### src/rtl/div_if.sv
//------------------------------------------------------------------------------
// Module : div_if
// Brief  : Request/response bundle between the decode stage and the divider.
// Rev    : 1.0
//------------------------------------------------------------------------------
`default_nettype none

interface div_if #(
  parameter int XLEN = 32
);
  logic            start_i;
  logic [2:0]      op_i;
  logic [XLEN-1:0] dividend_i;
  logic [XLEN-1:0] divisor_i;
  logic [4:0]      reg_wr_addr_i;
  logic            flush_i;
  logic            busy_o;
  logic            ready_o;
  logic [XLEN-1:0] result_o;
  logic [4:0]      reg_wr_addr_o;

  modport master (
    output start_i, op_i, dividend_i, divisor_i, reg_wr_addr_i, flush_i,
    input  busy_o, ready_o, result_o, reg_wr_addr_o
  );

  modport slave (
    input  start_i, op_i, dividend_i, divisor_i, reg_wr_addr_i, flush_i,
    output busy_o, ready_o, result_o, reg_wr_addr_o
  );
endinterface

`default_nettype wire

### src/rtl/div_unit.sv
//------------------------------------------------------------------------------
// Module : div_unit
// Brief  : RV32M DIV/DIVU/REM/REMU, radix-2 restoring, one quotient bit/cycle.
// Rev    : 1.0
//------------------------------------------------------------------------------
`default_nettype none

module div_unit #(
  parameter int XLEN = 32
) (
  input  wire logic clk,
  input  wire logic rst,
  div_if.slave      bus
);

  typedef enum logic [1:0] {
    S_IDLE = 2'd0,
    S_CALC = 2'd1,
    S_DONE = 2'd2
  } state_t;

  localparam logic [XLEN-1:0] C_ALL_ONES = {XLEN{1'b1}};
  localparam logic [XLEN-1:0] C_INT_MIN  = {1'b1, {(XLEN-1){1'b0}}};
  localparam logic [4:0]      C_LAST_CNT = 5'd31;

  state_t            state_q, state_d;
  logic [2:0]        op_q, op_d;
  logic [XLEN-1:0]   dvd_q, dvd_d;
  logic [XLEN-1:0]   dvs_q, dvs_d;
  logic [XLEN-1:0]   rem_q, rem_d;
  logic [XLEN-1:0]   result_q, result_d;
  logic [4:0]        cnt_q, cnt_d;
  logic [4:0]        rd_q, rd_d;
  logic [4:0]        rd_out_q, rd_out_d;
  logic              qneg_q, qneg_d;
  logic              rneg_q, rneg_d;

  logic              w_signed;
  logic              w_a_neg;
  logic              w_b_neg;
  logic [XLEN-1:0]   w_a_abs;
  logic [XLEN-1:0]   w_b_abs;
  logic              w_div0;
  logic              w_ovf;
  logic              w_accept;
  logic [XLEN:0]     w_trial;
  logic              w_qbit;
  logic [XLEN-1:0]   w_rem_next;
  logic [XLEN-1:0]   w_quo_next;
  logic [XLEN-1:0]   w_quo_fix;
  logic [XLEN-1:0]   w_rem_fix;
  logic [XLEN-1:0]   w_final;

  // op_i[0] clear selects the signed forms (DIV/REM)
  assign w_signed = ~bus.op_i[0];
  assign w_a_neg  = w_signed & bus.dividend_i[XLEN-1];
  assign w_b_neg  = w_signed & bus.divisor_i[XLEN-1];
  assign w_a_abs  = w_a_neg ? (~bus.dividend_i + 1'b1) : bus.dividend_i;
  assign w_b_abs  = w_b_neg ? (~bus.divisor_i + 1'b1) : bus.divisor_i;
  assign w_div0   = (bus.divisor_i == '0);
  assign w_ovf    = w_signed && (bus.dividend_i == C_INT_MIN) && (bus.divisor_i == C_ALL_ONES);
  assign w_accept = bus.start_i && !bus.flush_i && (state_q == S_IDLE || state_q == S_DONE);

  // The shifted partial remainder needs one extra bit so the borrow is visible
  assign w_trial    = {rem_q, dvd_q[XLEN-1]} - {1'b0, dvs_q};
  assign w_qbit     = ~w_trial[XLEN];
  assign w_rem_next = w_qbit ? w_trial[XLEN-1:0] : {rem_q[XLEN-2:0], dvd_q[XLEN-1]};
  assign w_quo_next = {dvd_q[XLEN-2:0], w_qbit};
  assign w_quo_fix  = qneg_q ? (~w_quo_next + 1'b1) : w_quo_next;
  assign w_rem_fix  = rneg_q ? (~w_rem_next + 1'b1) : w_rem_next;
  assign w_final    = op_q[1] ? w_rem_fix : w_quo_fix;

  always_comb begin
    state_d  = state_q;
    op_d     = op_q;
    dvd_d    = dvd_q;
    dvs_d    = dvs_q;
    rem_d    = rem_q;
    result_d = result_q;
    cnt_d    = cnt_q;
    rd_d     = rd_q;
    rd_out_d = rd_out_q;
    qneg_d   = qneg_q;
    rneg_d   = rneg_q;

    case (state_q)
      S_IDLE, S_DONE: begin
        state_d = S_IDLE;
        if (w_accept) begin
          op_d   = bus.op_i;
          rd_d   = bus.reg_wr_addr_i;
          dvd_d  = w_a_abs;
          dvs_d  = w_b_abs;
          rem_d  = '0;
          cnt_d  = '0;
          qneg_d = w_a_neg ^ w_b_neg;
          rneg_d = w_a_neg;
          if (w_div0) begin
            result_d = bus.op_i[1] ? bus.dividend_i : C_ALL_ONES;
            rd_out_d = bus.reg_wr_addr_i;
            state_d  = S_DONE;
          end else if (w_ovf) begin
            result_d = bus.op_i[1] ? '0 : C_INT_MIN;
            rd_out_d = bus.reg_wr_addr_i;
            state_d  = S_DONE;
          end else begin
            state_d = S_CALC;
          end
        end
      end
      S_CALC: begin
        rem_d = w_rem_next;
        dvd_d = w_quo_next;
        cnt_d = cnt_q + 5'd1;
        if (cnt_q == C_LAST_CNT) begin
          result_d = w_final;
          rd_out_d = rd_q;
          state_d  = S_DONE;
        end
      end
      default: state_d = S_IDLE;
    endcase

    // Flush aborts without touching the architecturally visible result
    if (bus.flush_i) begin
      state_d  = S_IDLE;
      result_d = result_q;
      rd_out_d = rd_out_q;
    end
  end

  always_ff @(posedge clk) begin
    if (rst) begin
      state_q  <= S_IDLE;
      op_q     <= '0;
      dvd_q    <= '0;
      dvs_q    <= '0;
      rem_q    <= '0;
      result_q <= '0;
      cnt_q    <= '0;
      rd_q     <= '0;
      rd_out_q <= '0;
      qneg_q   <= 1'b0;
      rneg_q   <= 1'b0;
    end else begin
      state_q  <= state_d;
      op_q     <= op_d;
      dvd_q    <= dvd_d;
      dvs_q    <= dvs_d;
      rem_q    <= rem_d;
      result_q <= result_d;
      cnt_q    <= cnt_d;
      rd_q     <= rd_d;
      rd_out_q <= rd_out_d;
      qneg_q   <= qneg_d;
      rneg_q   <= rneg_d;
    end
  end

  assign bus.busy_o        = (state_q == S_CALC);
  assign bus.ready_o       = (state_q == S_DONE);
  assign bus.result_o      = result_q;
  assign bus.reg_wr_addr_o = rd_out_q;

endmodule

`default_nettype wire
### src/flat_wrapper.sv
// flat-port wrapper written by rule: the top's interface ports become plain ports
module div_unit_flat 
#(
  parameter int XLEN = 32
)
  (clk, rst, bus_start_i, bus_op_i, bus_dividend_i, bus_divisor_i, bus_reg_wr_addr_i, bus_flush_i, bus_busy_o, bus_ready_o, bus_result_o, bus_reg_wr_addr_o);
  div_if #(.XLEN(XLEN)) bus_i ();
  input  wire logic clk;
  input  wire logic rst;
  input wire logic [$bits(bus_i.start_i)-1:0] bus_start_i;
  input wire logic [$bits(bus_i.op_i)-1:0] bus_op_i;
  input wire logic [$bits(bus_i.dividend_i)-1:0] bus_dividend_i;
  input wire logic [$bits(bus_i.divisor_i)-1:0] bus_divisor_i;
  input wire logic [$bits(bus_i.reg_wr_addr_i)-1:0] bus_reg_wr_addr_i;
  input wire logic [$bits(bus_i.flush_i)-1:0] bus_flush_i;
  output wire logic [$bits(bus_i.busy_o)-1:0] bus_busy_o;
  output wire logic [$bits(bus_i.ready_o)-1:0] bus_ready_o;
  output wire logic [$bits(bus_i.result_o)-1:0] bus_result_o;
  output wire logic [$bits(bus_i.reg_wr_addr_o)-1:0] bus_reg_wr_addr_o;
  assign bus_i.start_i = bus_start_i;
  assign bus_i.op_i = bus_op_i;
  assign bus_i.dividend_i = bus_dividend_i;
  assign bus_i.divisor_i = bus_divisor_i;
  assign bus_i.reg_wr_addr_i = bus_reg_wr_addr_i;
  assign bus_i.flush_i = bus_flush_i;
  assign bus_busy_o = bus_i.busy_o;
  assign bus_ready_o = bus_i.ready_o;
  assign bus_result_o = bus_i.result_o;
  assign bus_reg_wr_addr_o = bus_i.reg_wr_addr_o;
  div_unit #(.XLEN(XLEN)) u_core (.clk(clk), .rst(rst), .bus(bus_i));
endmodule
### config.mk
export PLATFORM = ihp-sg13g2
export DESIGN_NAME = div_unit_flat
export DESIGN_NICKNAME = d
export VERILOG_FILES = /design/src/rtl/div_if.sv /design/src/rtl/div_unit.sv /design/src/flat_wrapper.sv
export SDC_FILE = /design/constraint.sdc
export NUM_CORES = 1
export LEC_CHECK = 0
export ABC_AREA = 1
export BUFFER_PORTS_ARGS = -buffer_cell sg13g2_buf_2
export CAP_MARGIN = 10
export CORE_ASPECT_RATIO = 0.7
export CORE_MARGIN = 20
export CORE_UTILIZATION = 43
export CTS_CLUSTER_DIAMETER = 50
export DETAILED_ROUTE_END_ITERATION = 10
export GPL_TIMING_DRIVEN = 0
export SLEW_MARGIN = 20
export SYNTH_ARGS = -nofsm -noshare
export SYNTH_HDL_FRONTEND = slang
export SYNTH_SLANG_ARGS = --single-unit
### constraint.sdc
create_clock -name clk -period 3.45 [get_ports clk]
set_input_delay 0.345 -clock clk [delete_from_list [all_inputs] [get_ports clk]]
set_output_delay 0.345 -clock clk [all_outputs]
set_load 0.02 [all_outputs]
# ---- Word-level counts from Yosys, hierarchy flattened
# Index checks and enable logic that the tools add are counted.
dict set report classes {
  addsub 6
  n_bitwise 10
  n_mux 29
  n_eq_ne 8
  n_reduce_logical 14
}
# op n
set op_table {}
lappend op_table {{two-way mux 32 bit} 14}
lappend op_table {{one-hot mux 32 bit (2 select lines)} 3}
lappend op_table {{adder 32 x 1 -> 32 bit (second input constant)} 4}
lappend op_table {{inverter 32 bit} 4}
lappend op_table {{== test 32 bit (second input constant)} 2}
lappend op_table {{subtractor 33 x 32 -> 33 bit} 1}
lappend op_table {{zero test 32 bit} 1}
lappend op_table {{two-way mux 5 bit} 5}
lappend op_table {{one-hot mux 5 bit (2 select lines)} 2}
lappend op_table {{two-way mux 2 bit} 4}
lappend op_table {{adder 5 x 1 -> 5 bit (second input constant)} 1}
lappend op_table {{== test 5 bit (second input constant)} 1}
lappend op_table {{AND reduction 5 bit} 1}
lappend op_table {{logical AND 1 bit} 4}
lappend op_table {{!= test 2 x 1 -> 1 bit (second input constant)} 2}
lappend op_table {{one-hot mux 2 bit (2 select lines)} 1}
lappend op_table {{AND reduction 2 bit} 2}
lappend op_table {{OR reduction 2 bit} 2}
lappend op_table {{!= test 3 x 1 -> 1 bit (second input constant)} 1}
lappend op_table {{inverter 1 bit} 3}
lappend op_table {{bitwise AND 1 bit} 2}
lappend op_table {{== test 2 x 1 -> 1 bit (second input constant)} 1}
lappend op_table {{== test 2 bit (second input constant)} 1}
lappend op_table {{zero test 2 bit} 1}
lappend op_table {{4 further kinds} 4}
dict set report totals {
  regBits 149
  output_inout_bits 39
  wordCells 78
  input_bits 76
}

# ---- Longest topological paths before layout
# Gate-level depths: netlist (run 1).
dict set report logic_depth {
  depth_word 8
  depth_mapped 53
  ltp_nobuf 53
}

# ---- Worst setup path after synthesis (run 1)
# Ideal clock, no wire load.
dict set report synth_path {
  kind {register to register}
  from {register u_core.rem_q[1]}
  to {register u_core.result_q[29], in the netlist u_core.bus.result_o[29]}
  n_path_buf 0
  t_arrival_ps 3663
  slack_ps -337
  stages_incl_launch_ff 44
  period_less_slack_ps 3787
  setup_ps 124
  t_required_ps 3326
  cell_sequence {dfrbpq_1 -> xnor2_1 -> nor2b_2 -> nand2_2 -> nand2_2 -> nand2_2 -> nand2_2 -> nand3_1 -> nand2_2 -> nand3_1 -> nand2_2 -> nand3_1 -> nand2_2 -> nand2_2 -> nand2_2 -> nand2_2 -> nand2_2 -> nand3_1 -> (+8 left out) -> nand2_2 -> nand3_1 -> nand3_1 -> nand2_2 -> o21ai_1 -> nand4_1 -> nor3_2 -> nand4_1 -> nor3_2 -> nand4_1 -> nor3_2 -> nand3_1 -> nand2_2 -> nand2_2 -> xnor2_1 -> o21ai_1 -> nand2_1 -> a21oi_1}
}
dict set report synth_between {
  elab_chain_len 8
  word_cells_on_any_way 12
  classes_between {3 x add/sub; 6 x mux; 3 x bitwise}
}
# element line_no
set synth_rtl {}
lappend synth_rtl {{start, declared} div_unit.sv:30} ;# logic [XLEN-1:0] rem_q, rem_d;
lappend synth_rtl {{start signal, assigned} div_unit.sv:150} ;# rem_q <= rem_d;
lappend synth_rtl {{subtractor 33 x 32 -> 33 bit} div_unit.sv:65} ;# assign w_trial = {rem_q, dvd_q[XLEN-1]} - {1'b0, dvs_q};
lappend synth_rtl {{two-way mux 32 bit / inverter 1 bit (equally long branches)} {div_unit.sv:67, div_unit.sv:66}}
lappend synth_rtl {{inverter 32 bit, on equally long branches} {div_unit.sv:70, div_unit.sv:69}}
lappend synth_rtl {{adder 32 x 1 -> 32 bit, on equally long branches} {div_unit.sv:70, div_unit.sv:69}}
lappend synth_rtl {{two-way mux 32 bit, on equally long branches} {div_unit.sv:70, div_unit.sv:69}}
lappend synth_rtl {{two-way mux 32 bit *} div_unit.sv:71} ;# assign w_final = op_q[1] ? w_rem_fix : w_quo_fix;
lappend synth_rtl {{two-way mux 32 bit *} div_unit.sv:115} ;# if (cnt_q == C_LAST_CNT) begin
lappend synth_rtl {{one-hot mux 32 bit (2 select lines) *} div_unit.sv:86} ;# case (state_q)
lappend synth_rtl {{end signal, assigned} div_unit.sv:151} ;# result_q <= result_d;
lappend synth_rtl {{end, declared} div_unit.sv:31} ;# logic [XLEN-1:0] result_q, result_d;
# Every way passes the cells marked *; elsewhere a longest branch is shown, timed or not. The select of a mux whose other input is x is not followed.
# A chain may end at the register's enable or synchronous reset.

# ---- Final worst setup path (run 1)
dict set report layout_path {
  from {register u_core.rem_q[1]}
  to {register u_core.result_q[30], in the netlist u_core.bus.result_o[30]}
}
# Same word-level chain as after synthesis.

==> impl_metrics.prom, run 1 <==
# TYPE chip_impl_metric gauge
chip_impl_metric{name="vias",unit=""} 14700
chip_impl_metric{name="timing.final.max_slew_violations",unit=""} 0
chip_impl_metric{name="maximum_number_of_pins_on_one_net_before_global_route_repair",unit=""} 17
chip_impl_metric{name="required",unit="ns"} 3.70
chip_impl_metric{name="final.hold.worst_slack",unit="ns"} 0.154
chip_impl_metric{name="tapCellCount",unit=""} 0
chip_impl_metric{name="wl",unit="um"} 68500
chip_impl_metric{name="insertion_delay",unit="ns"} 0.38
chip_impl_metric{name="h_tree_depth",unit=""} 5
chip_impl_info{name="violations_in_the_final_reports",value="max-fanout violations, negative setup slack"} 1
chip_impl_info{name="clock_tree.root_cell",value="sg13g2_buf_8"} 1
chip_impl_metric{name="critical_path_buf_inv_count",unit=""} 34
chip_impl_metric{name="grt.overflow.total",unit=""} 0
chip_impl_info{name="critPathMostFrequentCell",value="sg13g2_buf_1"} 1
chip_impl_metric{name="hold_buffers",unit=""} 0
chip_impl_metric{name="nets",unit=""} 2533
chip_impl_info{name="synth.top_cells.by_area",value="sg13g2_dfrbpq_1, sg13g2_a21oi_1, sg13g2_o21ai_1, sg13g2_nand2_1, sg13g2_nor2_1"} 1
chip_impl_info{name="critical_path.startpoint_type",value="register"} 1
chip_impl_metric{name="mappedNetlistArea",unit="um^2"} 20300
chip_impl_info{name="min_path_type",value="in -> reg"} 1
chip_impl_metric{name="cts_sinks",unit=""} 148
chip_impl_metric{name="syn_avg_cell_area",unit="um^2"} 12.2
chip_impl_metric{name="clk_transition_reported_paths",unit="ns"} 0.03
chip_impl_metric{name="irDropWorstVdd",unit="mV"} 4.23
chip_impl_metric{name="leakage",unit="nW"} 1240
chip_impl_metric{name="layout.cell_area.non_filler",unit="um^2"} 29300
chip_impl_metric{name="first_global_vias",unit=""} 13900
chip_impl_metric{name="synth_largest_type_area_fraction",unit=""} 0.357
chip_impl_metric{name="tightestPinTransition",unit="ns"} 0.346
chip_impl_metric{name="pwr_density_cell",unit="nW/um^2"} 183
chip_impl_metric{name="synthesis.instances",unit=""} 1669
chip_impl_metric{name="boundaryPins",unit=""} 115
chip_impl_metric{name="port_buffers",unit=""} 112
chip_impl_metric{name="dpl_cell_area",unit="um^2"} 23100
chip_impl_metric{name="ys_seq_elements",unit=""} 148
chip_impl_metric{name="std_cell_rows",unit=""} 47
chip_impl_metric{name="core",unit="um^2"} 46000
chip_impl_info{name="setup_repair_after_global_routing_missed_its_margin",value="true"} 1
chip_impl_metric{name="maxCapViolCount",unit=""} 0
chip_impl_metric{name="area.growth.synth_to_final",unit="%"} 44.5
chip_impl_metric{name="worstPathArrival",unit="ns"} 5.04
chip_impl_metric{name="reg2regPathDepth",unit=""} 52
chip_impl_metric{name="final_layout_size_suffix_gt1_frac",unit=""} 0.184
chip_impl_info{name="status",value="finished, violations left"} 1
chip_impl_metric{name="yosys.cell_types.count",unit=""} 32
chip_impl_metric{name="clock_buffer_count_from_cts",unit=""} 49
chip_impl_metric{name="critical_path_peak_fanout",unit=""} 6
chip_impl_metric{name="slowest_delay",unit="ns"} 0.20
chip_impl_metric{name="skew",unit="ns"} 0.0105
chip_impl_metric{name="grt_use_total",unit=""} 0.130
chip_impl_metric{name="grt_first_pass_wirelength",unit="um"} 98600
chip_impl_metric{name="route.detailed.vias_per_inst",unit=""} 5.97
chip_impl_metric{name="antenna_cells",unit=""} 0
chip_impl_info{name="cts_tree",value="done"} 1
chip_impl_metric{name="finalHoldViolations",unit=""} 0
chip_impl_info{name="cp_slowest_cell",value="sg13g2_dfrbpq_2"} 1
chip_impl_metric{name="die-area",unit="um^2"} 66400
chip_impl_metric{name="drt-initial-drc-count",unit=""} 1048
chip_impl_metric{name="finalSetupViolCount",unit=""} 57
chip_impl_metric{name="die_width",unit="um"} 300
chip_impl_metric{name="final.period_utilization",unit=""} 1.39
chip_impl_metric{name="detailedRoute.firstPassIterationCount",unit=""} 5
chip_impl_info{name="post-synth-top-area-cell",value="sg13g2_dfrbpq_1"} 1
chip_impl_metric{name="number_of_max_fanout_violations_in_the_final_report",unit=""} 1
chip_impl_metric{name="antenna_left",unit=""} 0
chip_impl_info{name="timing.critical_path.max_delay_family",value="buffers and inverters"} 1
chip_impl_metric{name="floorplan.die.height",unit="um"} 222
chip_impl_metric{name="design_power_total",unit="mW"} 5.36
chip_impl_metric{name="initial_antenna_violation_count",unit=""} 0
chip_impl_metric{name="final_critical_path_setup_slack",unit="ns"} -1.34
chip_impl_info{name="worstSetupEndpointType",value="register"} 1
chip_impl_metric{name="floorplan.initialDensity",unit=""} 0.440
chip_impl_metric{name="post_drt_wl_per_cell",unit="um"} 27.8
chip_impl_metric{name="max-slew-margin-rel",unit=""} 0.862
chip_impl_metric{name="fmax",unit="MHz"} 209
chip_impl_metric{name="synth_seq_area_share",unit=""} 0.357
chip_impl_metric{name="number_of_stages_on_the_worst_hold_path",unit=""} 3
chip_impl_metric{name="crit_path_cell_count",unit=""} 52
chip_impl_metric{name="synth-warning-count",unit=""} 1
chip_impl_metric{name="dp_hpwl",unit="um"} 47500
chip_impl_metric{name="detailed_route_drc_error_count",unit=""} 0
chip_impl_metric{name="routabilityCongestion",unit=""} 0.509
chip_impl_info{name="criticalPathCategory",value="reg -> reg"} 1
chip_impl_metric{name="cts-root-to-sink-buffers",unit=""} 3
chip_impl_metric{name="final_critical_path_required_period",unit="ns"} 4.79
area by class of cell:
cell class                 count  area, um^2
clock buffer                  49        1500
tie                          148        1070
fill                        2437       16700
inverter                     199        1200
timing repair buffer         591        5320
clock inverter                12        65.3
multi-input combinational   1228       11900
buffer                        92        1010
sequential                   148        7260
per-stage QoR:
| step | util | std cells | setup TNS (ns) | setup WS (ns) |
|---|---|---|---|---|
| final | 0.637 | 2467 | -39.52 | -1.34 |
| after global routing | 0.637 | 2467 | -57.18 | -1.67 |
| after CTS | 0.615 | 2423 | -28.71 | -0.964 |
| after detailed placement | 0.501 | 2013 | -76.13 | -1.81 |
| after global placement | 0.487 | 1928 | -49.45 | -1.35 |
| after floorplan | - | 1816 | -3.89 | -0.323 |
cells in the final DEF, fill, tap and decap left out, types with 41 or more instances in the layout:
master,count
sg13g2_buf_1,507
sg13g2_a21oi_1,211
sg13g2_o21ai_1,203
sg13g2_inv_1,177
sg13g2_nand2_1,165
sg13g2_tiehi,148
sg13g2_nor2_1,145
sg13g2_dfrbpq_1,141
sg13g2_buf_2,133
sg13g2_nand2_2,77
sg13g2_nand3_1,65
sg13g2_xnor2_1,54
sg13g2_a21oi_2,51
sg13g2_a22oi_1,48
sg13g2_buf_8,48
sg13g2_nor2_2,41
repair_timing:
action                                  CTS  global route
hold endpoints to repair                  0             0
endpoints found under the setup margin   63            74
setup buffers                           367           235
pin swaps                                91           100
resized for setup                       183           129
worst register-to-register path, delay by kind of cell (launching register included):
kind | cells | stage delay (ns)
buffers and inverters | 34 | 2.53
flip-flops | 1 | 0.20
XOR/XNOR | 2 | 0.26
AND/OR/NAND/NOR | 15 | 1.59
AO/OA/AOI/OAI | 1 | 0.07
layer usage:
metal / vias up / part of all wire / GRT usage / wire length (um)
Metal1: 7094 / - / - / -
Metal2: 6720 / 0.43 / 0.292 / 29700
Metal3: 872 / 0.46 / 0.222 / 31800
Metal4: 31 / 0.094 / 0.0112 / 6440
Metal5: - / 0.0083 / 0.00341 / 569
sequential cells by signal (all words and copies together), names as in the netlist:
register,cells
u_core.state_q,2
u_core.op_q,1
u_core.bus.result_o,32
u_core.rem_q,32
u_core.rd_q,5
u_core.dvs_q,32
u_core.bus.reg_wr_addr_o,5
u_core.qneg_q,1
u_core.cnt_q,5
u_core.dvd_q,32
u_core.rneg_q,1
final timing paths:
check,start,to,slack [ns]
worst min-delay path,bus_reg_wr_addr_i[1],u_core.rd_q[1]$_SDFFE_PP0P_,0.15
worst min register to register,u_core.rd_q[3]$_SDFFE_PP0P_,u_core.rd_q[3]$_SDFFE_PP0P_,0.29
worst max register to register,u_core.rem_q[1]$_SDFFE_PP0P_,u_core.bus.result_o[30]$_SDFFE_PP0P_,-1.34
worst max-delay path,u_core.rem_q[1]$_SDFFE_PP0P_,u_core.bus.result_o[30]$_SDFFE_PP0P_,-1.34
logic make-up (layout without fill, tap and decap cells):
family / after synthesis / after routing / synth area share
simple gates: 609 / 609 / 0.245
compound gates: 543 / 543 / 0.253
buf+inv: 292 / 943 / 0.0890
flops: 148 / 148 / 0.357
xor+xnor: 76 / 76 / 0.0544
other cells: 1 / 148 / 0.000358
power breakdown:
part	switching [mW]	internal (mW)
sequential	0.0332	2.40
combinational	0.509	0.341
clock	0.693	1.39
total	1.24	4.12
cells in the mapped netlist (all sizes together):
library cell	number
nor2b	22
and3	1
a221oi	1
xor2	22
nor4	3
nand4	15
o21ai	203
a21o	29
or2	1
nand2b	35
buf	93
dfrbpq	148
tiehi	1
nand3	65
inv	199
nor3	21
nor2	186
nand3b	13
a21oi	262
nand2	242
and2	5
xnor2	54
a22oi	48
No activity file was read; power rests on OpenSTA's default activity.
==> inputs of run 2 (changes only) <==
--- a/config.mk
+++ b/config.mk
@@ -11,6 +11,7 @@
 export CORE_ASPECT_RATIO = 0.7
 export CORE_MARGIN = 20
 export CORE_UTILIZATION = 43
+export CTS_BUF_LIST = sg13g2_buf_4
 export CTS_CLUSTER_DIAMETER = 50
 export DETAILED_ROUTE_END_ITERATION = 10
 export GPL_TIMING_DRIVEN = 0
==> run 2 against run 1 <==
  * The run still ends with max-fanout violations, negative setup slack unresolved
  * Critical endpoint is now u_core.bus.result_o[22]$_SDFFE_PP0P_
  * Power decreased by 20%
  * Non-clock buffer count shrank 105
  * Flip-flop and latch count did not move
  * Largest power group unchanged
  * Setup slack improved by 0.16 ns
  * Sequential power hardly changed
==> impl_metrics.prom, run 2 (same netlist as run 1, synthesis figures left out) <==
# TYPE chip_impl_metric gauge
chip_impl_metric{name="vias",unit=""} 13900
chip_impl_metric{name="fmax",unit="MHz"} 216
chip_impl_metric{name="finalHoldViolations",unit=""} 0
chip_impl_metric{name="fillers",unit=""} 2614
chip_impl_metric{name="core",unit="um^2"} 46000
chip_impl_metric{name="finalNonFillerCells",unit=""} 2362
chip_impl_info{name="hold_start",value="bus_reg_wr_addr_i[1]"} 1
chip_impl_info{name="setup_repair_after_global_routing_missed_its_margin",value="true"} 1
chip_impl_metric{name="clk_transition_reported_paths",unit="ns"} 0.04
chip_impl_metric{name="die_width",unit="um"} 300
chip_impl_metric{name="final.hold.worst_slack",unit="ns"} 0.125
chip_impl_metric{name="final_critical_path_required_period",unit="ns"} 4.64
chip_impl_info{name="final_common_cell",value="sg13g2_buf_1"} 1
chip_impl_metric{name="std_cell_rows",unit=""} 47
chip_impl_metric{name="h_tree_depth",unit=""} 5
chip_impl_metric{name="drt-initial-drc-count",unit=""} 834
chip_impl_metric{name="timing.final.max_slew_violations",unit=""} 0
chip_impl_metric{name="worstPathArrival",unit="ns"} 4.92
chip_impl_metric{name="antenna_left",unit=""} 0
chip_impl_info{name="startpoint",value="u_core.rem_q[1]$_SDFFE_PP0P_"} 1
chip_impl_metric{name="insertion_delay",unit="ns"} 0.41
chip_impl_metric{name="cts_sinks",unit=""} 148
chip_impl_info{name="critical_path.startpoint_type",value="register"} 1
chip_impl_info{name="clock_tree.root_cell",value="sg13g2_buf_4"} 1
chip_impl_metric{name="boundaryPins",unit=""} 115
chip_impl_info{name="cp_slowest_cell",value="sg13g2_dfrbpq_2"} 1
chip_impl_metric{name="route.detailed.vias_per_inst",unit=""} 5.90
chip_impl_info{name="final_cell_mix",value="sg13g2_buf_1, sg13g2_a21oi_1, sg13g2_o21ai_1"} 1
chip_impl_metric{name="leakage",unit="nW"} 1310
chip_impl_info{name="worst_r2r_startpoint",value="u_core.rem_q[1]$_SDFFE_PP0P_"} 1
chip_impl_metric{name="floorplan.die.height",unit="um"} 222
chip_impl_metric{name="maximum_number_of_pins_on_one_net_before_global_route_repair",unit=""} 17
chip_impl_metric{name="cts-root-to-sink-buffers",unit=""} 3
chip_impl_info{name="status",value="finished, violations left"} 1
chip_impl_metric{name="tightestPinTransition",unit="ns"} 0.390
chip_impl_metric{name="post_drt_wl_per_cell",unit="um"} 27.2
chip_impl_info{name="violations_in_the_final_reports",value="max-fanout violations, negative setup slack"} 1
chip_impl_info{name="min_path_type",value="in -> reg"} 1
chip_impl_metric{name="tapCellCount",unit=""} 0
chip_impl_metric{name="grt.overflow.total",unit=""} 0
chip_impl_metric{name="routabilityCongestion",unit=""} 0.509
chip_impl_metric{name="maxCapViolCount",unit=""} 0
chip_impl_metric{name="required",unit="ns"} 3.74
chip_impl_metric{name="floorplan.initialDensity",unit=""} 0.440
chip_impl_metric{name="dp_hpwl",unit="um"} 47500
chip_impl_metric{name="die-area",unit="um^2"} 66400
chip_impl_metric{name="irDropWorstVdd",unit="mV"} 2.02
chip_impl_metric{name="area.growth.synth_to_final",unit="%"} 34.0
chip_impl_metric{name="slowest_delay",unit="ns"} 0.21
chip_impl_metric{name="first_global_vias",unit=""} 12800
chip_impl_metric{name="detailed_route_drc_error_count",unit=""} 0
chip_impl_metric{name="max-slew-margin-rel",unit=""} 0.844
chip_impl_metric{name="wl",unit="um"} 64200
chip_impl_metric{name="number_of_max_fanout_violations_in_the_final_report",unit=""} 1
chip_impl_metric{name="final_critical_path_setup_slack",unit="ns"} -1.19
chip_impl_metric{name="dp_slack",unit="ns"} -1.81
chip_impl_info{name="critPathMostFrequentCell",value="sg13g2_buf_1"} 1
chip_impl_info{name="cts_tree",value="done"} 1
chip_impl_metric{name="final_layout_size_suffix_gt1_frac",unit=""} 0.170
chip_impl_metric{name="initial_antenna_violation_count",unit=""} 0
chip_impl_metric{name="final.period_utilization",unit=""} 1.34
chip_impl_metric{name="placedCellCount",unit=""} 2013
chip_impl_info{name="worstSetupEndpointType",value="register"} 1
chip_impl_metric{name="skew",unit="ns"} 0.0153
chip_impl_metric{name="grt_first_pass_wirelength",unit="um"} 90100
chip_impl_metric{name="grt_use_total",unit=""} 0.119
chip_impl_metric{name="nets",unit=""} 2428
chip_impl_metric{name="antenna_cells",unit=""} 0
chip_impl_info{name="criticalPathCategory",value="reg -> reg"} 1
chip_impl_metric{name="finalSetupViolCount",unit=""} 54
chip_impl_metric{name="detailedRoute.firstPassIterationCount",unit=""} 5
chip_impl_metric{name="clock_buffer_count_from_cts",unit=""} 49
chip_impl_metric{name="pwr_density_cell",unit="nW/um^2"} 157
chip_impl_metric{name="hold_buffers",unit=""} 0
chip_impl_metric{name="port_buffers",unit=""} 112
chip_impl_metric{name="critical_path_peak_fanout",unit=""} 4
[run 2: cell types whose count changed in the layout (fill, tap and decap cells not counted), moves of 10 or more]
cell | before | now
sg13g2_a21oi_2 | 51 | 35
sg13g2_buf_8 | 48 | 18
sg13g2_buf_16 | 38 | 10
sg13g2_buf_1 | 507 | 412
sg13g2_inv_2 | 28 | 18
sg13g2_buf_4 | 6 | 55
sg13g2_inv_1 | 177 | 188
sg13g2_a21oi_1 | 211 | 227
[run 2: critical path: cells and delay by family (launching register included)]
family | cells | cell delay [ns]
buf+inv | 37 | 2.78
flops | 1 | 0.21
xor+xnor | 2 | 0.23
simple gates | 8 | 0.85
compound gates | 4 | 0.41
[run 2: power by group]
| group | total (mW) | internal (mW) | switching, mW |
|---|---|---|---|
| clock network | 1.06 | 0.530 | 0.525 |
| logic | 0.801 | 0.316 | 0.485 |
| registers | 2.42 | 2.39 | 0.0326 |
[run 2: metrics by stage]
stage | instance area (um^2) | power (mW) | utilization | setup TNS (ns)
after global placement | 22400 | 2.99 | 0.487 | -49.45
after detailed placement | 23100 | 3.04 | 0.501 | -76.13
after CTS | 25600 | 4.22 | 0.555 | -27.78
after global routing | 27200 | 4.43 | 0.590 | -49.81
after floorplan | 21400 | 2.83 | - | -3.89
final | 27200 | 4.28 | 0.590 | -31.95
[run 2: worst paths after layout]
path,end,slack (ns),depth (start not counted)
setup / recovery,u_core.bus.result_o[22]$_SDFFE_PP0P_,-1.19,51
hold / removal,u_core.rd_q[1]$_SDFFE_PP0P_,0.13,3
setup reg to reg,u_core.bus.result_o[22]$_SDFFE_PP0P_,-1.19,51
hold reg to reg,u_core.rd_q[3]$_SDFFE_PP0P_,0.30,2
[run 2: layer usage]
| layer | wire length (um) | GRT usage | vias to the layer above |
|---|---|---|---|
| Metal1 | - | - | 6873 |
| Metal2 | 28700 | 0.259 | 6340 |
| Metal3 | 30500 | 0.217 | 693 |
| Metal4 | 4470 | 0.00362 | 39 |
| Metal5 | 541 | 0.000723 | - |
[run 2: repair_timing]
| item | in CTS | in global routing |
|---|---|---|
| gates cloned | 0 | 0 |
| setup endpoints to repair | 63 | 69 |
| pin swaps | 60 | 98 |
| setup buffers | 166 | 200 |
| resized for setup | 124 | 111 |
[run 2: layout make-up]
| cell class | count | area (um^2) | area share |
|---|---|---|---|
| Tie cell | 148 | 1070 | 0.0395 |
| Clock inverter | 12 | 65.3 | 0.00240 |
| Multi-Input combinational cell | 1228 | 11700 | 0.432 |
| Inverter | 199 | 1160 | 0.0429 |
| Sequential cell | 148 | 7260 | 0.267 |
| Clock buffer | 49 | 711 | 0.0262 |
| Timing Repair Buffer | 485 | 4220 | 0.155 |
| Buffer | 93 | 931 | 0.0343 |
==> inputs of run 3 (changes only) <==
--- a/config.mk
+++ b/config.mk
@@ -19,3 +19,4 @@
 export SYNTH_ARGS = -nofsm -noshare
 export SYNTH_HDL_FRONTEND = slang
 export SYNTH_SLANG_ARGS = --single-unit
+export TNS_END_PERCENT = 50
==> constraint.sdc (replaced) <==
create_clock -name clk -period 3.45 [get_ports clk]
set_input_delay 0.5175 -clock clk [delete_from_list [all_inputs] [get_ports clk]]
set_output_delay 0.5175 -clock clk [all_outputs]
set_load 0.02 [all_outputs]
==> run 3 against run 2 <==
  * The run still ends with max-fanout violations, negative setup slack unresolved
  * Highest routed layer unchanged
  * Via count grew 2.8%
  * Critical path depth increased by 12
  * Sequential share of layout area fell by 0.52 points
==> impl_metrics.prom, run 3 (same netlist as run 1, synthesis figures left out) <==
# TYPE chip_impl_metric gauge
chip_impl_metric{name="drt-initial-drc-count",unit=""} 990
chip_impl_metric{name="critical_path_peak_fanout",unit=""} 4
chip_impl_metric{name="port_buffers",unit=""} 112
chip_impl_metric{name="floorplan.initialDensity",unit=""} 0.440
chip_impl_info{name="status",value="finished, violations left"} 1
chip_impl_metric{name="fmax",unit="MHz"} 201
chip_impl_info{name="criticalPathCategory",value="reg -> reg"} 1
chip_impl_metric{name="final_critical_path_required_period",unit="ns"} 4.97
chip_impl_info{name="hold_start",value="bus_reg_wr_addr_i[0]"} 1
chip_impl_info{name="worstSetupEndpointType",value="register"} 1
chip_impl_metric{name="first_global_vias",unit=""} 13600
chip_impl_metric{name="wl",unit="um"} 65000
chip_impl_metric{name="hold_buffers",unit=""} 0
chip_impl_metric{name="timing.reg2reg.setup_slack",unit="ns"} -1.52
chip_impl_metric{name="grt_first_pass_wirelength",unit="um"} 95300
chip_impl_metric{name="setup-tns-final",unit="ns"} -50.67
chip_impl_info{name="final_cell_mix",value="sg13g2_buf_1, sg13g2_a21oi_1, sg13g2_o21ai_1"} 1
chip_impl_metric{name="design_power_total",unit="mW"} 4.39
chip_impl_metric{name="leakage",unit="nW"} 1300
chip_impl_metric{name="antenna_cells",unit=""} 0
chip_impl_info{name="cts_tree",value="done"} 1
chip_impl_metric{name="final.hold.worst_slack",unit="ns"} 0.287
chip_impl_info{name="timing.critical_path.max_delay_family",value="buffers and inverters"} 1
chip_impl_metric{name="worstPathArrival",unit="ns"} 5.25
chip_impl_metric{name="seqPwrFrac",unit=""} 0.551
chip_impl_info{name="critical_path.startpoint_type",value="register"} 1
chip_impl_metric{name="floorplan.die.height",unit="um"} 222
chip_impl_metric{name="initial_antenna_violation_count",unit=""} 0
chip_impl_metric{name="routabilityCongestion",unit=""} 0.504
chip_impl_metric{name="finalSetupViolCount",unit=""} 57
chip_impl_metric{name="p_switching",unit="mW"} 1.07
chip_impl_info{name="setup_repair_after_global_routing_missed_its_margin",value="true"} 1
chip_impl_metric{name="std_cell_rows",unit=""} 47
chip_impl_metric{name="finalNonFillerCells",unit=""} 2450
chip_impl_metric{name="final-seq-area",unit="um^2"} 7260
chip_impl_metric{name="pwr-share-comb",unit=""} 0.213
chip_impl_metric{name="die-area",unit="um^2"} 66400
chip_impl_metric{name="multiInputGateArea",unit="um^2"} 11700
chip_impl_metric{name="boundaryPins",unit=""} 115
chip_impl_metric{name="area.growth.synth_to_final",unit="%"} 36.6
chip_impl_metric{name="cts-root-to-sink-buffers",unit=""} 3
chip_impl_metric{name="slowest_delay",unit="ns"} 0.22
chip_impl_metric{name="post_drt_wl_per_cell",unit="um"} 26.5
chip_impl_metric{name="dpl_cell_area",unit="um^2"} 23100
chip_impl_metric{name="power.clock.fraction",unit=""} 0.236
chip_impl_metric{name="dp_hpwl",unit="um"} 47000
chip_impl_info{name="cp_slowest_cell",value="sg13g2_dfrbpq_2"} 1
chip_impl_metric{name="irDropWorstVdd",unit="mV"} 5.79
chip_impl_metric{name="nets",unit=""} 2516
chip_impl_metric{name="tightestPinTransition",unit="ns"} 0.381
chip_impl_metric{name="grt_use_total",unit=""} 0.126
chip_impl_metric{name="route.detailed.vias_per_inst",unit=""} 5.85
chip_impl_metric{name="antenna_left",unit=""} 0
chip_impl_info{name="startpoint",value="u_core.rem_q[1]$_SDFFE_PP0P_"} 1
chip_impl_metric{name="detailedRoute.firstPassIterationCount",unit=""} 5
chip_impl_metric{name="placedCellCount",unit=""} 2013
chip_impl_info{name="final_common_cell",value="sg13g2_buf_1"} 1
chip_impl_metric{name="maximum_number_of_pins_on_one_net_before_global_route_repair",unit=""} 17
chip_impl_metric{name="fillers",unit=""} 2549
chip_impl_info{name="critPathMostFrequentCell",value="sg13g2_buf_1"} 1
chip_impl_metric{name="pwr_density_cell",unit="nW/um^2"} 159
chip_impl_metric{name="insertion_delay",unit="ns"} 0.41
chip_impl_info{name="min_path_type",value="in -> reg"} 1
chip_impl_metric{name="detailed_route_drc_error_count",unit=""} 0
chip_impl_metric{name="timing.final.max_slew_violations",unit=""} 0
chip_impl_metric{name="clock_buffer_count_from_cts",unit=""} 49
chip_impl_info{name="worst_r2r_startpoint",value="u_core.rem_q[1]$_SDFFE_PP0P_"} 1
chip_impl_metric{name="skew",unit="ns"} 0.0165
chip_impl_metric{name="final_critical_path_setup_slack",unit="ns"} -1.52
chip_impl_metric{name="maxCapViolCount",unit=""} 0
chip_impl_metric{name="max-slew-margin-rel",unit=""} 0.848
chip_impl_metric{name="final_layout_size_suffix_gt1_frac",unit=""} 0.169
chip_impl_metric{name="cts_sinks",unit=""} 148
chip_impl_metric{name="clk_transition_reported_paths",unit="ns"} 0.05
chip_impl_metric{name="dp_slack",unit="ns"} -1.78
chip_impl_metric{name="number_of_max_fanout_violations_in_the_final_report",unit=""} 1
chip_impl_metric{name="vias",unit=""} 14300
chip_impl_metric{name="power.internal",unit="mW"} 3.32
chip_impl_info{name="clock_tree.root_cell",value="sg13g2_buf_4"} 1
chip_impl_info{name="violations_in_the_final_reports",value="max-fanout violations, negative setup slack"} 1
chip_impl_metric{name="required",unit="ns"} 3.73
chip_impl_metric{name="core",unit="um^2"} 46000
chip_impl_metric{name="post-route-util",unit=""} 0.601
chip_impl_metric{name="tapCellCount",unit=""} 0
chip_impl_metric{name="grt.overflow.total",unit=""} 0
chip_impl_metric{name="die_width",unit="um"} 300
chip_impl_metric{name="h_tree_depth",unit=""} 5
chip_impl_metric{name="final.period_utilization",unit=""} 1.44
chip_impl_metric{name="critical_path_buf_inv_count",unit=""} 53
chip_impl_metric{name="finalHoldViolations",unit=""} 0
chip_impl_metric{name="netSwitchingFraction",unit=""} 0.244
chip_impl_metric{name="layout.cell_area.non_filler",unit="um^2"} 27700
[run 3: cell count changes in the layout (fill, tap and decap cells not counted), sizes merged]
cell  change
buf      +88
[run 3: final cells by class]
| class | count | area share |
|---|---|---|
| timing repair buffer | 574 | 0.173 |
| tie | 148 | 0.0388 |
| multi-input combinational | 1228 | 0.423 |
| buffer | 92 | 0.0339 |
| clock buffer | 49 | 0.0257 |
| sequential | 148 | 0.262 |
| inverter | 199 | 0.0416 |
| clock inverter | 12 | 0.00236 |
[run 3: final timing paths]
path | endpoint | cells after the start
worst max register to register | u_core.bus.result_o[5]$_SDFFE_PP0P_ | 63
worst min-delay path | u_core.rd_q[0]$_SDFFE_PP0P_ | 3
worst max-delay path | u_core.bus.result_o[5]$_SDFFE_PP0P_ | 63
worst min register to register | u_core.rd_q[2]$_SDFFE_PP0P_ | 2
[run 3: timing repair]
item                                    in CTS  in global routing
resized for setup                          109                109
pin swaps                                   62                 47
setup buffers                              364                 20
endpoints found under the setup margin      63                 73
hold endpoints to repair                     0                  0
[run 3: power groups by stage]
| stage | registers, mW | logic (mW) | clock network [mW] |
|---|---|---|---|
| detailed placement | 2.45 | 0.587 | 0 |
| CTS | 2.42 | 0.805 | 1.03 |
| global route | 2.42 | 1.01 | 1.12 |
| global placement | 2.44 | 0.550 | 0 |
| finish | 2.42 | 0.937 | 1.04 |
| floorplan | 2.44 | 0.392 | 0 |
[run 3: layer usage]
layer / part of all wire / global-route usage / wire [um]
Metal4: 0.079 / 0.00928 / 5160
Metal3: 0.47 / 0.222 / 30800
Metal5: 0.0024 / 0 / 158
Metal2: 0.44 / 0.278 / 28800
[run 3: worst register-to-register path: cells and delay by family, from the launching register on]
kind                   cells  stage delay (ns)
buffers and inverters     53             3.59
XOR/XNOR                   3             0.34
AO/OA/AOI/OAI              3             0.30
AND/OR/NAND/NOR            4             0.38
flip-flops                 1             0.22
